===== src/rtl/redraw_scheduler.sv =====
// redraw_scheduler: owns the single framebuffer write port and interleaves a
// full-screen background redraw (on game-state changes) with sprite
// erase/draw passes (on sprite moves). Every output is registered. Outputs are
// decoded from the next state and next counters, so they line up with the
// state they describe.
module redraw_scheduler #(
  parameter int SCREEN_W = 320,
  parameter int SCREEN_H = 240,
  parameter int SPRITE_W = 16,
  parameter int SPRITE_H = 16
) (
  input  logic       clock,
  input  logic       resetn,
  input  logic [3:0] gameState,
  input  logic       spriteReq,
  input  logic [8:0] spriteX,
  input  logic [7:0] spriteY,
  output logic       plot,
  output logic [8:0] x,
  output logic [7:0] y,
  output logic       srcSel,
  output logic [3:0] offX,
  output logic [3:0] offY,
  output logic       busy,
  output logic       doneRedraw
);

  typedef enum logic [2:0] {
    S_IDLE,
    S_BG,
    S_ERASE,
    S_DRAW,
    S_DONE
  } state_t;

  localparam logic [8:0] BG_LAST_COL  = 9'(SCREEN_W - 1);
  localparam logic [7:0] BG_LAST_ROW  = 8'(SCREEN_H - 1);
  localparam logic [8:0] BOX_LAST_COL = 9'(SPRITE_W - 1);
  localparam logic [7:0] BOX_LAST_ROW = 8'(SPRITE_H - 1);
  localparam logic [9:0] X_LIMIT      = 10'(SCREEN_W);
  localparam logic [9:0] Y_LIMIT      = 10'(SCREEN_H);

  state_t     state_q, state_d;
  // Shared scan counters: full-screen raster in BG, box offset otherwise.
  logic [8:0] col_q, col_d;
  logic [7:0] row_q, row_d;

  logic [3:0] prev_state_q;
  logic       gs_change;
  logic       bg_pend_q, bg_pend_d;
  logic       spr_pend_q, spr_pend_d;
  // Remembers whether the running pass began with a background redraw.
  logic       from_bg_q, from_bg_d;

  logic [8:0] cur_x_q;
  logic [7:0] cur_y_q;
  // Position of the box currently on screen; also the DRAW base once entered.
  logic [8:0] old_x_q, old_x_d;
  logic [7:0] old_y_q, old_y_d;

  logic [9:0] box_x, box_y;

  logic       plot_q, plot_d;
  logic [8:0] x_q, x_d;
  logic [7:0] y_q, y_d;
  logic       src_q, src_d;
  logic [3:0] offx_q, offx_d;
  logic [3:0] offy_q, offy_d;
  logic       busy_q, busy_d;
  logic       done_q, done_d;

  assign gs_change = (gameState != prev_state_q);

  // State register.
  always_ff @(posedge clock) begin
    if (!resetn) state_q <= S_IDLE;
    else         state_q <= state_d;
  end

  // Next state and scan counter advance; a game-state change restarts BG.
  always_comb begin
    state_d = state_q;
    col_d   = col_q;
    row_d   = row_q;
    case (state_q)
      S_IDLE: begin
        col_d = '0;
        row_d = '0;
        if (bg_pend_q)       state_d = S_BG;
        else if (spr_pend_q) state_d = S_ERASE;
      end
      S_BG: begin
        if (gs_change) begin
          col_d = '0;
          row_d = '0;
        end else if (col_q == BG_LAST_COL) begin
          col_d = '0;
          if (row_q == BG_LAST_ROW) begin
            row_d   = '0;
            state_d = S_DRAW;
          end else begin
            row_d = row_q + 8'd1;
          end
        end else begin
          col_d = col_q + 9'd1;
        end
      end
      S_ERASE, S_DRAW: begin
        if (col_q == BOX_LAST_COL) begin
          col_d = '0;
          if (row_q == BOX_LAST_ROW) begin
            row_d   = '0;
            state_d = (state_q == S_ERASE) ? S_DRAW : S_DONE;
          end else begin
            row_d = row_q + 8'd1;
          end
        end else begin
          col_d = col_q + 9'd1;
        end
      end
      S_DONE:  state_d = S_IDLE;
      default: state_d = S_IDLE;
    endcase
  end

  // Event bookkeeping: new events win over the clear that consumes them.
  always_comb begin
    // Any cycle that lands in BG (entry or restart) absorbs the change.
    bg_pend_d = bg_pend_q | gs_change;
    if (state_d == S_BG) bg_pend_d = 1'b0;

    spr_pend_d = spr_pend_q;
    if ((state_q == S_IDLE && state_d == S_ERASE) ||
        (state_q == S_BG && state_d == S_DRAW))
      spr_pend_d = 1'b0;
    if (spriteReq) spr_pend_d = 1'b1;

    from_bg_d = from_bg_q;
    if (state_q == S_IDLE && state_d == S_BG)    from_bg_d = 1'b1;
    if (state_q == S_IDLE && state_d == S_ERASE) from_bg_d = 1'b0;

    // Freeze the draw position at DRAW entry so late requests cannot move it.
    old_x_d = old_x_q;
    old_y_d = old_y_q;
    if (state_d == S_DRAW && state_q != S_DRAW) begin
      old_x_d = cur_x_q;
      old_y_d = cur_y_q;
    end
  end

  // Output decode for the coming cycle; box math at 10 bits so wrap cannot unclip.
  always_comb begin
    box_x  = {1'b0, old_x_d} + {1'b0, col_d};
    box_y  = {2'b0, old_y_d} + {2'b0, row_d};
    plot_d = 1'b0;
    x_d    = '0;
    y_d    = '0;
    src_d  = 1'b0;
    offx_d = '0;
    offy_d = '0;
    busy_d = (state_d != S_IDLE);
    done_d = 1'b0;
    case (state_d)
      S_BG: begin
        plot_d = 1'b1;
        x_d    = col_d;
        y_d    = row_d;
      end
      S_ERASE, S_DRAW: begin
        plot_d = (box_x < X_LIMIT) && (box_y < Y_LIMIT);
        x_d    = box_x[8:0];
        y_d    = box_y[7:0];
        if (state_d == S_DRAW) begin
          src_d  = 1'b1;
          offx_d = col_d[3:0];
          offy_d = row_d[3:0];
        end
      end
      S_DONE:  done_d = from_bg_q;
      default: ;
    endcase
  end

  // Counters, pending flags and sprite positions.
  always_ff @(posedge clock) begin
    if (!resetn) begin
      col_q        <= '0;
      row_q        <= '0;
      prev_state_q <= gameState;
      bg_pend_q    <= 1'b1;
      spr_pend_q   <= 1'b0;
      from_bg_q    <= 1'b0;
      cur_x_q      <= '0;
      cur_y_q      <= '0;
      old_x_q      <= '0;
      old_y_q      <= '0;
    end else begin
      col_q        <= col_d;
      row_q        <= row_d;
      prev_state_q <= gameState;
      bg_pend_q    <= bg_pend_d;
      spr_pend_q   <= spr_pend_d;
      from_bg_q    <= from_bg_d;
      if (spriteReq) begin
        cur_x_q <= spriteX;
        cur_y_q <= spriteY;
      end
      old_x_q      <= old_x_d;
      old_y_q      <= old_y_d;
    end
  end

  // Registered framebuffer-port outputs.
  always_ff @(posedge clock) begin
    if (!resetn) begin
      plot_q <= 1'b0;
      x_q    <= '0;
      y_q    <= '0;
      src_q  <= 1'b0;
      offx_q <= '0;
      offy_q <= '0;
      busy_q <= 1'b0;
      done_q <= 1'b0;
    end else begin
      plot_q <= plot_d;
      x_q    <= x_d;
      y_q    <= y_d;
      src_q  <= src_d;
      offx_q <= offx_d;
      offy_q <= offy_d;
      busy_q <= busy_d;
      done_q <= done_d;
    end
  end

  assign plot       = plot_q;
  assign x          = x_q;
  assign y          = y_q;
  assign srcSel     = src_q;
  assign offX       = offx_q;
  assign offY       = offy_q;
  assign busy       = busy_q;
  assign doneRedraw = done_q;

endmodule


===== config.mk =====
export PLATFORM = ihp-sg13g2
export DESIGN_NAME = redraw_scheduler
export DESIGN_NICKNAME = d
export VERILOG_FILES = /design/src/rtl/redraw_scheduler.sv
export SDC_FILE = /design/constraint.sdc
export NUM_CORES = 1
export LEC_CHECK = 0
export BUFFER_PORTS_ARGS = -buffer_cell sg13g2_buf_2
export CORE_MARGIN = 30
export CORE_UTILIZATION = 42
export DETAILED_ROUTE_END_ITERATION = 10
export PLACE_DENSITY = 0.67
export RECOVER_POWER = 50
export SYNTH_ARGS = -nofsm -noshare
export SYNTH_HDL_FRONTEND = slang
export SYNTH_SLANG_ARGS = --single-unit

===== constraint.sdc =====
create_clock -name clock -period 3.18 [get_ports clock]
set_clock_uncertainty 0.05 [all_clocks]
set_input_delay 0.954 -clock clock [delete_from_list [all_inputs] [get_ports clock]]
set_output_delay 0.954 -clock clock [all_outputs]
set_load 0.005 [all_outputs]

==> run summary, run 1 <==
Num tapcells: 0
IO Pins: 53
XOR/XNOR Fraction of Synth Area: 6.42%
Most common cell after layout, fill and taps aside: buf_1
Chip Width: 214 µm
R2R setup slack: 300 ps
Violated checks: max-fanout violations
Ranking of synthesized cells by area: dfrbpq_1, nand2_1, xnor2_1
Worst Min Path Start: from_bg_q
CTS Buf Count: 17
Fillers: 1362
First-pass GRT wire length: 32.1 mm
DP Area: 11200 µm²
ANT cells: 0
Headroom to the max-slew limit: 83.7%
CP endpoint kind: register
Startpoint Class: input pin
Core ar.: 23200 µm²
Design area: 11900 µm²
Clock transition at path regs: 30 ps
Area delta synth->final: 19.5%
Largest net degree at the start of global routing: 17
Final ANT Viol Nets: 0
Design Power: 2.86 mW
Max-fanout violation count: 1
Grt total ovfl: 0
Initial DRC Count: 286
Commonest non-fill, non-tap cells in the layout: buf_1, dfrbpq_1, tiehi
Max Fclk: 0.333 GHz
Hold path cells: 1
Final setup viols: 0
Max VDD drop: 3590 µV
Die Y: 214 µm
Synth Warn #: 1
Total Neg Setup Slack: 0 ps
Multi-input gate area: 4840 µm²
Type of the worst setup path: in -> reg
Post-synthesis cell count: 657
Num rows: 40
Largest family of logic cells by synthesized area: simple AND/OR/NAND/NOR gates
GP Congestion: 0.512
Hold buffers post-CTS: 0
Simple-gate share of the synthesized area: 25.7%
Part of the Yosys area used for sequential elements: 44.3%
Min-Delay Endpoint: doneRedraw
Leakage: 762 nW
All-layer global routing usage: 6.16%
DRC violations left: 0
Nets@finish: 879
Netlist cell types: 36
Clk Latency, worst-skew pair: 300 ps
Die area: 45800 µm²
Status: complete, but fails checks
Vias in the first global route: 5058
Max FO, Critical Path: 5
Hold Path Class: reg -> reg
Vias/cell: 5.82
Final HPWL DP: 16.8 mm
Yosys top cell area share: 44.3%
CP arrival: 3130 ps
Post-synth top area cell: dfrbpq_1
Root Buffer: buf_8
Slew Limit Fails: 0
Setup bufs post-CTS: 0
Worst path required time: 3300 ps
Final Hold Vio Count: 0
Avg Cell Area, Syn: 15.1 µm²
Initial Utilization: 42.8%
RSZ-0062 raised after global routing: no
Multiplexer share of the synthesized area: 3.12%
Pwr/cell area: 240 nW/µm²
Post-route minimum period: 3010 ps
Reg-to-Reg Start: col_q[0]
Worst-Margin Slew: 408 ps
Max-cap violations: 0
# port buffers: 52
Seq cells post-synth: 90
Reg2Reg Depth: 14
Wirelength per Cell: 24.0 µm
Pre-Repair DR Iteration Count: 4
CTS tree: done
Clock tree buffer depth: 2
Fin cells: 859
Share of layout cells above drive strength 1: 5.47%
Fin crit share: 94.5%
FF-to-FF End: y[4]
Initial antenna violation count: 0
Reg area: 4410 µm²
Final WL: 20.6 mm
H-tree depth: 4
Vias: 4997
Compound-Gate Fraction of Synth Area: 13.5%
Cell Area, Synth: 9950 µm²
CTS Sinks: 90
Dpl cells: 836
# resized after CTS: 0
## worst max-delay path by stage
stage,cells after the start,slack [ps],startpoint,to
final,15,170,gameState[0],y[4]
after global routing,15,8,gameState[3],y[4]
after CTS,15,180,gameState[3],y[4]
after detailed placement,15,-130,gameState[3],y[4]
after global placement,15,-0.6,gameState[0],plot
after floorplan,16,120,gameState[0],plot
## Yosys cell counts
cell      count
dfrbpq_1     90
nand2_1      73
nor2_1       64
a21oi_1      50
o21ai_1      43
and2_1       37
xnor2_1      36
buf_1        30
nand2b_1     29
inv_1        23
nand3_1      23
a22oi_1      19
mux2_1       16
nand4_1      16
buf_2        13
nor3_1       13
a221oi_1     11
or2_1        11
nor2b_1      10
a21o_1        9
xor2_1        8
buf_8         6
and3_1        4
and4_1        4
buf_4         3
nor4_1        3
or4_1         3
or3_1         2
a21oi_2       1
buf_16        1
mux2_2        1
nand2_2       1
nor2_2        1
nor3_2        1
nor4_2        1
tiehi         1
## state kept, by name, indices dropped and copies added (netlist names)
register / cells
col_q: 9
cur_x_q: 9
old_x_q: 9
x: 9
cur_y_q: 8
old_y_q: 8
row_q: 8
y: 8
offX: 4
offY: 4
prev_state_q: 4
state_q: 3
bg_pend_q: 1
busy: 1
doneRedraw: 1
from_bg_q: 1
plot: 1
spr_pend_q: 1
srcSel: 1
## worst max-delay path: stages
cell and delay, ps:
buf_2 70, xnor2_1 100, and4_1 260, nand4_1 220, and2_1 170, o21ai_1 200, a221oi_1 170, a221oi_1 180
a21oi_2 100, buf_1 100, or2_1 140, xnor2_1 130, xnor2_1 160, nand2_1 80, a21oi_1 90
## metal layers
metal / track usage, % / vias up / routed length [µm]
Metal1: - / 2603 / -
Metal2: 14.4 / 2229 / 10100
Metal3: 10.3 / 163 / 9520
Metal4: 0.375 / 2 / 974
Metal5: 0 / - / 1
## kinds of logic (layout without fill, tap and decap cells)
logic type                count (synthesis)  after routing
muxes                                    17             17
AOI/OAI and AO/OA                       133            133
other                                     1             90
and+or+nand+nor                         296            296
xor gates and xnor gates                 44             44
DFF                                      90             90
buffers and inverters                    76            189
## power breakdown
| part | internal, mW | switching [mW] |
|---|---|---|
| logic | 0.0609 | 0.103 |
| clock network | 0.759 | 0.355 |
| registers | 1.57 | 0.0113 |
| total | 2.39 | 0.469 |
## per-stage QoR
| step | utilization [%] | setup WS (ps) | hold WS [ps] |
|---|---|---|---|
| after floorplan | - | 119 | 205 |
| after global placement | 48.1 | -0.579 | 222 |
| after detailed placement | 48.1 | -126 | 222 |
| after CTS | 51.5 | 185 | 229 |
| after global routing | 51.2 | 7.84 | 236 |
| final | 51.2 | 173 | 224 |
## final cells by class
type | instances | share of cell area [%]
Clock buffer | 17 | 6.30
Sequential cell | 90 | 37.1
Inverter | 23 | 1.05
Clock inverter | 6 | 0.275
Multi-Input combinational cell | 490 | 40.7
Timing Repair Buffer | 143 | 9.09
Tie cell | 90 | 5.49
Note: power is estimated with default switching activity, not from simulation.
==> run 2, diff against run 1 <==
--- a/config.mk
+++ b/config.mk
@@ -8,8 +8,9 @@
 export BUFFER_PORTS_ARGS = -buffer_cell sg13g2_buf_2
 export CORE_MARGIN = 30
 export CORE_UTILIZATION = 42
+export CTS_BUF_LIST = sg13g2_buf_2 sg13g2_buf_4 sg13g2_buf_8
 export DETAILED_ROUTE_END_ITERATION = 10
-export PLACE_DENSITY = 0.67
+export PLACE_DENSITY = 0.65
 export RECOVER_POWER = 50
 export SYNTH_ARGS = -nofsm -noshare
 export SYNTH_HDL_FRONTEND = slang
==> constraint.sdc (replaced) <==
create_clock -name clock -period 3.16 [get_ports clock]
set_clock_uncertainty 0.05 [all_clocks]
set_input_delay 0.948 -clock clock [delete_from_list [all_inputs] [get_ports clock]]
set_output_delay 0.948 -clock clock [all_outputs]
set_load 0.005 [all_outputs]
==> run 2 against run 1 <==
  * Design area down 1.8%
  * Hold slack better by 2.2 ps
  * Non-clock buffer count up 11
  * The run still ends with max-fanout violations unresolved
  * Die area unchanged
  * Routed wire length up 4.2%
  * Sequential power about the same
  * Sequential share of layout area up 0.68 points
  * Combinational power up 4%
  * Cell count up 1.3%
==> run summary, run 2 (synthesized netlist as in run 1, its figures left out) <==
Fillers: 1376 (+1.0%)
Area delta synth->final: 17.4%
Nets@finish: 890 (+1.3%)
Clk Latency, worst-skew pair: 230 ps (-70 ps)
Slew Limit Fails: 0 (unchanged)
Startpoint Class: input pin
Hold Path Class: reg -> reg
ANT cells: 0 (unchanged)
Post-route minimum period: 3080 ps
Total Neg Setup Slack: 0 ps (unchanged)
Fin crit share: 97.6%
Num tapcells: 0 (unchanged)
Vias in the first global route: 5099 (+0.81%)
Final WS setup: 75.8 ps (-97.7 ps)
Worst hold slack: 226 ps (+2.18 ps)
Core ar.: 23200 µm² (unchanged)
Commonest non-fill, non-tap cells in the layout: buf_1, dfrbpq_1, tiehi
Clock tree buffer depth: 2 (unchanged)
Reg-to-Reg Start: col_q[2]
First-pass GRT wire length: 32.9 mm (+2.5%)
Pre-Repair DR Iteration Count: 5 (+1)
Final setup viols: 0 (unchanged)
Design area: 11700 µm² (-1.8%)
Design Power: 2.45 mW (-14%)
Num rows: 40 (unchanged)
Pwr/cell area: 210 nW/µm² (-12%)
CTS tree: done
RSZ-0062 raised after global routing: yes
Status: complete, but fails checks
Final Hold Vio Count: 0 (unchanged)
Clock transition at path regs: 30 ps (about the same)
Max FO, Critical Path: 4 (-1)
Share of layout cells above drive strength 1: 6.55% (+1.1 points)
Final ANT Viol Nets: 0 (unchanged)
CP arrival: 3150 ps (+20 ps)
Reg2Reg Depth: 16 (+2)
Wirelength per Cell: 24.7 µm (+2.8%)
Crit path from: gameState[1]
# port buffers: 52 (unchanged)
Final HPWL DP: 17.3 mm (+3.0%)
Largest net degree at the start of global routing: 17 (unchanged)
FF-to-FF End: y[6]
Max-fanout violation count: 1 (unchanged)
Chip Width: 214 µm (unchanged)
Most common cell after layout, fill and taps aside: buf_1
Vias: 5158 (+3.2%)
Hold buffers post-CTS: 0 (unchanged)
All-layer global routing usage: 6.25% (+0.091 points)
Vias/cell: 5.93 (+1.9%)
CP endpoint kind: register
Max Fclk: 0.324 GHz
Worst path required time: 3220 ps (-80 ps)
Max VDD drop: 9350 µV (+160%)
CTS Sinks: 90 (unchanged)
Headroom to the max-slew limit: 82.8% (-0.98 points)
Die area: 45800 µm² (unchanged)
Final WL: 21.4 mm (+4.2%)
Violated checks: max-fanout violations
DP Worst Slack: -131 ps (-4.65 ps)
Initial Utilization: 42.8% (unchanged)
Die Y: 214 µm (unchanged)
DRC violations left: 0 (unchanged)
IO Pins: 53 (unchanged)
Type of the worst setup path: in -> reg
DP Area: 11200 µm² (unchanged)
H-tree depth: 4 (unchanged)
CTS Buf Count: 17 (unchanged)
Leakage: 768 nW (+0.85%)
R2R setup slack: 320 ps (+20 ps)
Max-cap violations: 0 (unchanged)
Initial DRC Count: 407 (+42%)
Worst setup endpoint: y[6]
Initial antenna violation count: 0 (unchanged)
GP Congestion: 0.498 (-2.7%)
Root Buffer: buf_8
Grt total ovfl: 0 (unchanged)
Worst-Margin Slew: 432 ps (+24.7 ps)
==> run 2: timing repair <==
action                     CTS  global route
setup endpoints to repair    0             7
gates resized for setup      0             4
setup buffers                0            12
==> run 2: critical path, cell delays in order <==
cell	delay [ps]
buf_2	70
xnor2_1	110
and4_2	240
nand4_1	190
and2_1	130
buf_2	100
o21ai_1	140
buf_2	120
a221oi_1	100
a221oi_1	190
a21oi_2	110
or4_1	190
nand4_1	50
buf_4	100
buf_1	100
xnor2_1	110
a22oi_1	80
nor2_1	60
==> run 2: worst min-delay path by stage <==
stage / slack, ps / to / cells after the start / start
after floorplan: 200 / doneRedraw / 1 / from_bg_q
after global placement: 220 / doneRedraw / 1 / from_bg_q
after detailed placement: 220 / doneRedraw / 1 / from_bg_q
after CTS: 230 / doneRedraw / 1 / from_bg_q
after global routing: 240 / doneRedraw / 1 / from_bg_q
final: 230 / doneRedraw / 1 / from_bg_q
==> run 2: layer usage <==
| layer | wire length (µm) | track usage, % |
|---|---|---|
| Metal2 | 10700 | 15.3 |
| Metal3 | 9550 | 10.0 |
| Metal4 | 1200 | 0.231 |
| Metal5 | 3 | 0 |
==> run 2: cell type report <==
cell class / instances / area, µm² / share of cell area [%]
Multi-Input combinational cell: 490 / 4850 / 41.5
Sequential cell: 90 / 4410 / 37.8
Timing Repair Buffer: 154 / 1210 / 10.3
Tie cell: 90 / 653 / 5.59
Clock buffer: 17 / 401 / 3.43
Inverter: 23 / 125 / 1.07
Clock inverter: 6 / 32.7 / 0.280
==> run 2: stage by stage <==
step / std cells / utilization [%]
global placement: 835 / 48.1
detailed placement: 835 / 48.1
finish: 870 / 50.3
global route: 870 / 50.3
floorplan: 746 / -
CTS: 858 / 50.0
==> run 2: power by group <==
part	total, mW	internal [mW]	switching [mW]
Clock	0.698	0.398	0.299
Combinational	0.170	0.0657	0.105
Sequential	1.59	1.57	0.0118
==> run 3, diff against run 2 <==
--- a/config.mk
+++ b/config.mk
@@ -5,12 +5,13 @@
 export SDC_FILE = /design/constraint.sdc
 export NUM_CORES = 1
 export LEC_CHECK = 0
+export ABC_AREA = 1
 export BUFFER_PORTS_ARGS = -buffer_cell sg13g2_buf_2
 export CORE_MARGIN = 30
 export CORE_UTILIZATION = 42
 export CTS_BUF_LIST = sg13g2_buf_2 sg13g2_buf_4 sg13g2_buf_8
 export DETAILED_ROUTE_END_ITERATION = 10
-export PLACE_DENSITY = 0.65
+export PLACE_DENSITY = 0.66
 export RECOVER_POWER = 50
 export SYNTH_ARGS = -nofsm -noshare
 export SYNTH_HDL_FRONTEND = slang
==> run 3 against run 2 <==
  * The run still ends with max-fanout violations unresolved
  * Worst setup slack improved by 110 ps
  * Die area fell by 11%
  * Flip-flop and latch count did not move
  * First-iteration DRC count fell by 41%
  * Cell count fell by 14%
  * Global-route usage fell by 0.94 points
  * Hold slack improved by 17 ps
  * Power rose by 8.3%
  * Design area fell by 13%
  * Critical path depth rose by 7
  * Combinational power rose by 92%
  * Routed wire length fell by 26%
==> run summary, run 3 <==
Type of the worst setup path: in -> reg
Initial Utilization: 42.7% (-0.17 points)
Cell Area, Synth: 8450 µm² (-15%)
Pre-Repair DR Iteration Count: 4 (-1)
CP arrival: 3010 ps (-140 ps)
Status: complete, but fails checks
H-tree depth: 4 (unchanged)
CTS Buf Count: 17 (unchanged)
Max Fclk: 0.336 GHz (+3.6%)
Avg Cell Area, Syn: 15.4 µm² (+1.5%)
Worst setup endpoint: x[7]
Vias in the first global route: 3963 (-22%)
Vias/cell: 5.17 (-13%)
Post-synthesis cell count: 550 (-16%)
Crit path from: gameState[2]
Crit path buf inv count: 3 (-2)
Final setup viols: 0 (unchanged)
CTS Sinks: 90 (unchanged)
Reg area: 4410 µm² (unchanged)
Max-fanout violation count: 1 (unchanged)
Die Y: 202 µm (-5.6%)
Clock tree buffer depth: 2 (unchanged)
Violated checks: max-fanout violations
CP endpoint kind: register
Fin crit share: 94.2% (-3.4 points)
Max-cap violations: 0 (unchanged)
Worst path required time: 3200 ps (-20 ps)
Crit path max-delay cell type: nand3_1
Slew Limit Fails: 0 (unchanged)
Max VDD drop: 2660 µV (-72%)
Final WL: 15.9 mm (-26%)
WP depth: 25 (+7)
Hold Path Class: reg -> reg
Reg2Reg Depth: 25 (+9)
Worst path top cell family by delay: simple AND/OR/NAND/NOR gates
Seq cells post-synth: 90 (unchanged)
Chip Width: 202 µm (-5.6%)
Num tapcells: 0 (unchanged)
Pint: 2.15 mW (+5.4%)
Worst hold slack: 242 ps (+16.5 ps)
GP Congestion: 0.505 (+1.4%)
Most frequent cell after synthesis: dfrbpq_1
First-pass GRT wire length: 25.1 mm (-24%)
Clk Latency, worst-skew pair: 230 ps (about the same)
# port buffers: 52 (unchanged)
Final Hold Vio Count: 0 (unchanged)
Fillers: 1179 (-14%)
Headroom to the max-slew limit: 84.0% (+1.3 points)
Startpoint Class: input pin
Netlist cell types: 31 (-14%)
Reg-to-Reg Start: col_q[0]
Logic pwr share: 12.3% (+5.4 points)
Most frequent cells after synthesis: dfrbpq_1, nand2_1, inv_1, nor2_1, a21oi_1
Clock power frac: 25.6% (-2.8 points)
Nets@finish: 768 (-14%)
Worst-Margin Slew: 400 ps (-32.4 ps)
Metal3 wire len: 7.05 mm (-26%)
NetSw: 0.509 mW (+22%)
Grt total ovfl: 0 (unchanged)
IO Pins: 53 (unchanged)
Seq pwr share: 62.1% (-2.5 points)
Root Buffer: buf_8
Yosys top cell area share: 52.2% (+7.9 points)
Num rows: 37 (-7.5%)
Vias: 3869 (-25%)
Part of the Yosys area used for sequential elements: 52.2% (+7.9 points)
Leakage: 641 nW (-17%)
Total Neg Setup Slack: 0 ps (unchanged)
R2R setup slack: 330 ps (about the same)
DRC violations left: 0 (unchanged)
Switching share of power: 19.2% (+2.2 points)
Post-synth top area cell: dfrbpq_1
Ranking of synthesized cells by area: dfrbpq_1, nand2_1, a21oi_1
Initial antenna violation count: 0 (unchanged)
Core ar.: 19800 µm² (-15%)
Synth Warn #: 1 (unchanged)
Design Power: 2.66 mW (+8.3%)
Final HPWL DP: 13.1 mm (-24%)
Main synth FF type: dfrbpq_1
Final ANT Viol Nets: 0 (unchanged)
Top cell by count, worst path: nand2_2
All-layer global routing usage: 5.31% (-0.94 points)
Metal4 routed WL: 490 µm (-59%)
Max FO, Critical Path: 3 (-1)
Die area: 40700 µm² (-11%)
FF-to-FF End: x[7]
Max incr delay on CP: 180 ps (-60 ps)
Share of layout cells above drive strength 1: 10.8% (+4.3 points)
Metal2 WL: 8.34 mm (-22%)
Commonest non-fill, non-tap cells in the layout: dfrbpq_1, tiehi, buf_1
Clock transition at path regs: 30 ps (about the same)
CTS tree: done
Post-route minimum period: 2980 ps (-108 ps)
Multi-input gate area: 3520 µm² (-27%)
Initial DRC Count: 240 (-41%)
ANT cells: 0 (unchanged)
Pwr/cell area: 261 nW/µm² (+24%)
Wirelength per Cell: 21.2 µm (-14%)
Area delta synth->final: 20.3%
Largest net degree at the start of global routing: 17 (unchanged)
run 3: cell count changes in the layout (fill, tap and decap cells not counted), sizes merged, moves of 6 or more:
cell	change
buf	-47
inv	+37
and2	-31
nand2	+20
xnor2	-18
mux2	-16
nand2b	-16
nand4	-15
a221oi	-11
a21o	-8
or2	-6
xor2	+6
run 3: layout make-up:
class	count	share of cell area [%]
timing repair buffer	107	8.14
multi-input combinational	378	34.6
sequential	90	43.4
clock inverter	6	0.321
inverter	60	3.21
tie	90	6.42
clock buffer	17	3.94
run 3: repair_timing:
| action | CTS | global route |
|---|---|---|
| endpoints found under the setup margin | 0 | 5 |
| gates resized for setup | 0 | 5 |
| setup buffers | 0 | 4 |
| hold buffers | 0 | 0 |
run 3: kinds of logic after synthesis:
family | count (synthesis) | share of synthesized area, %
AO/OA/AOI/OAI | 115 | 12.8
XOR/XNOR | 32 | 5.50
buffers and inverters | 81 | 6.29
flip-flops | 90 | 52.2
multiplexers | 1 | 0.215
other | 1 | 0.0859
AND/OR/NAND/NOR | 230 | 23.0
run 3: worst reg2reg max path, stage by stage (launching register included):
cell	delay (ps)
dfrbpq_1	240
nand2_2	100
nor3_2	180
nand3_1	260
nor2b_2	150
nand3_1	130
nand3_1	90
nand3_1	180
buf_1	120
buf_1	70
nand2_2	30
nand3_1	90
o21ai_1	160
nand2_2	70
nand2_2	40
nand2_2	50
nand2_2	50
nand2_2	50
nand2_2	40
nand2_2	50
nand2_2	50
nand2_2	60
nand2_2	50
nand2b_1	80
a21o_1	120
a21oi_1	100
run 3: worst min-delay path by stage:
stage / start / cells past startpoint / end / slack [ps]
6_report: cur_x_q[4] / 2 / cur_x_q[4] / 240
5_1_grt: cur_x_q[3] / 2 / cur_x_q[3] / 260
4_1_cts: from_bg_q / 1 / doneRedraw / 250
3_5_place_dp: from_bg_q / 1 / doneRedraw / 240
3_3_place_gp: from_bg_q / 1 / doneRedraw / 220
2_1_floorplan: from_bg_q / 1 / doneRedraw / 210
run 3: layer usage:
layer / global-route usage (%) / vias to the layer above / share of wire, %
Metal1: - / 2141 / -
Metal2: 13.3 / 1631 / 53
Metal3: 8.43 / 97 / 44
Metal4: 0.0637 / 0 / 3.1
Metal5: 0 / - / 0
run 3: power by group through the flow:
stage | logic (mW) | clock network (mW) | registers [mW]
final | 0.326 | 0.681 | 1.65
after global routing | 0.369 | 0.741 | 1.65
after CTS | 0.324 | 0.703 | 1.65
after detailed placement | 0.322 | 0 | 1.67
after global placement | 0.314 | 0 | 1.66
after floorplan | 0.230 | 0 | 1.66
run 3: per-stage QoR:
step	utilization, %	cell area [µm²]	worst slack (ps)	instances
after floorplan	-	9100	176	639
after global placement	49.2	9740	-17.0	721
after detailed placement	49.2	9740	-190	721
after CTS	51.4	10200	60.2	744
after global routing	51.3	10200	-13.3	748
final	51.3	10200	183	748
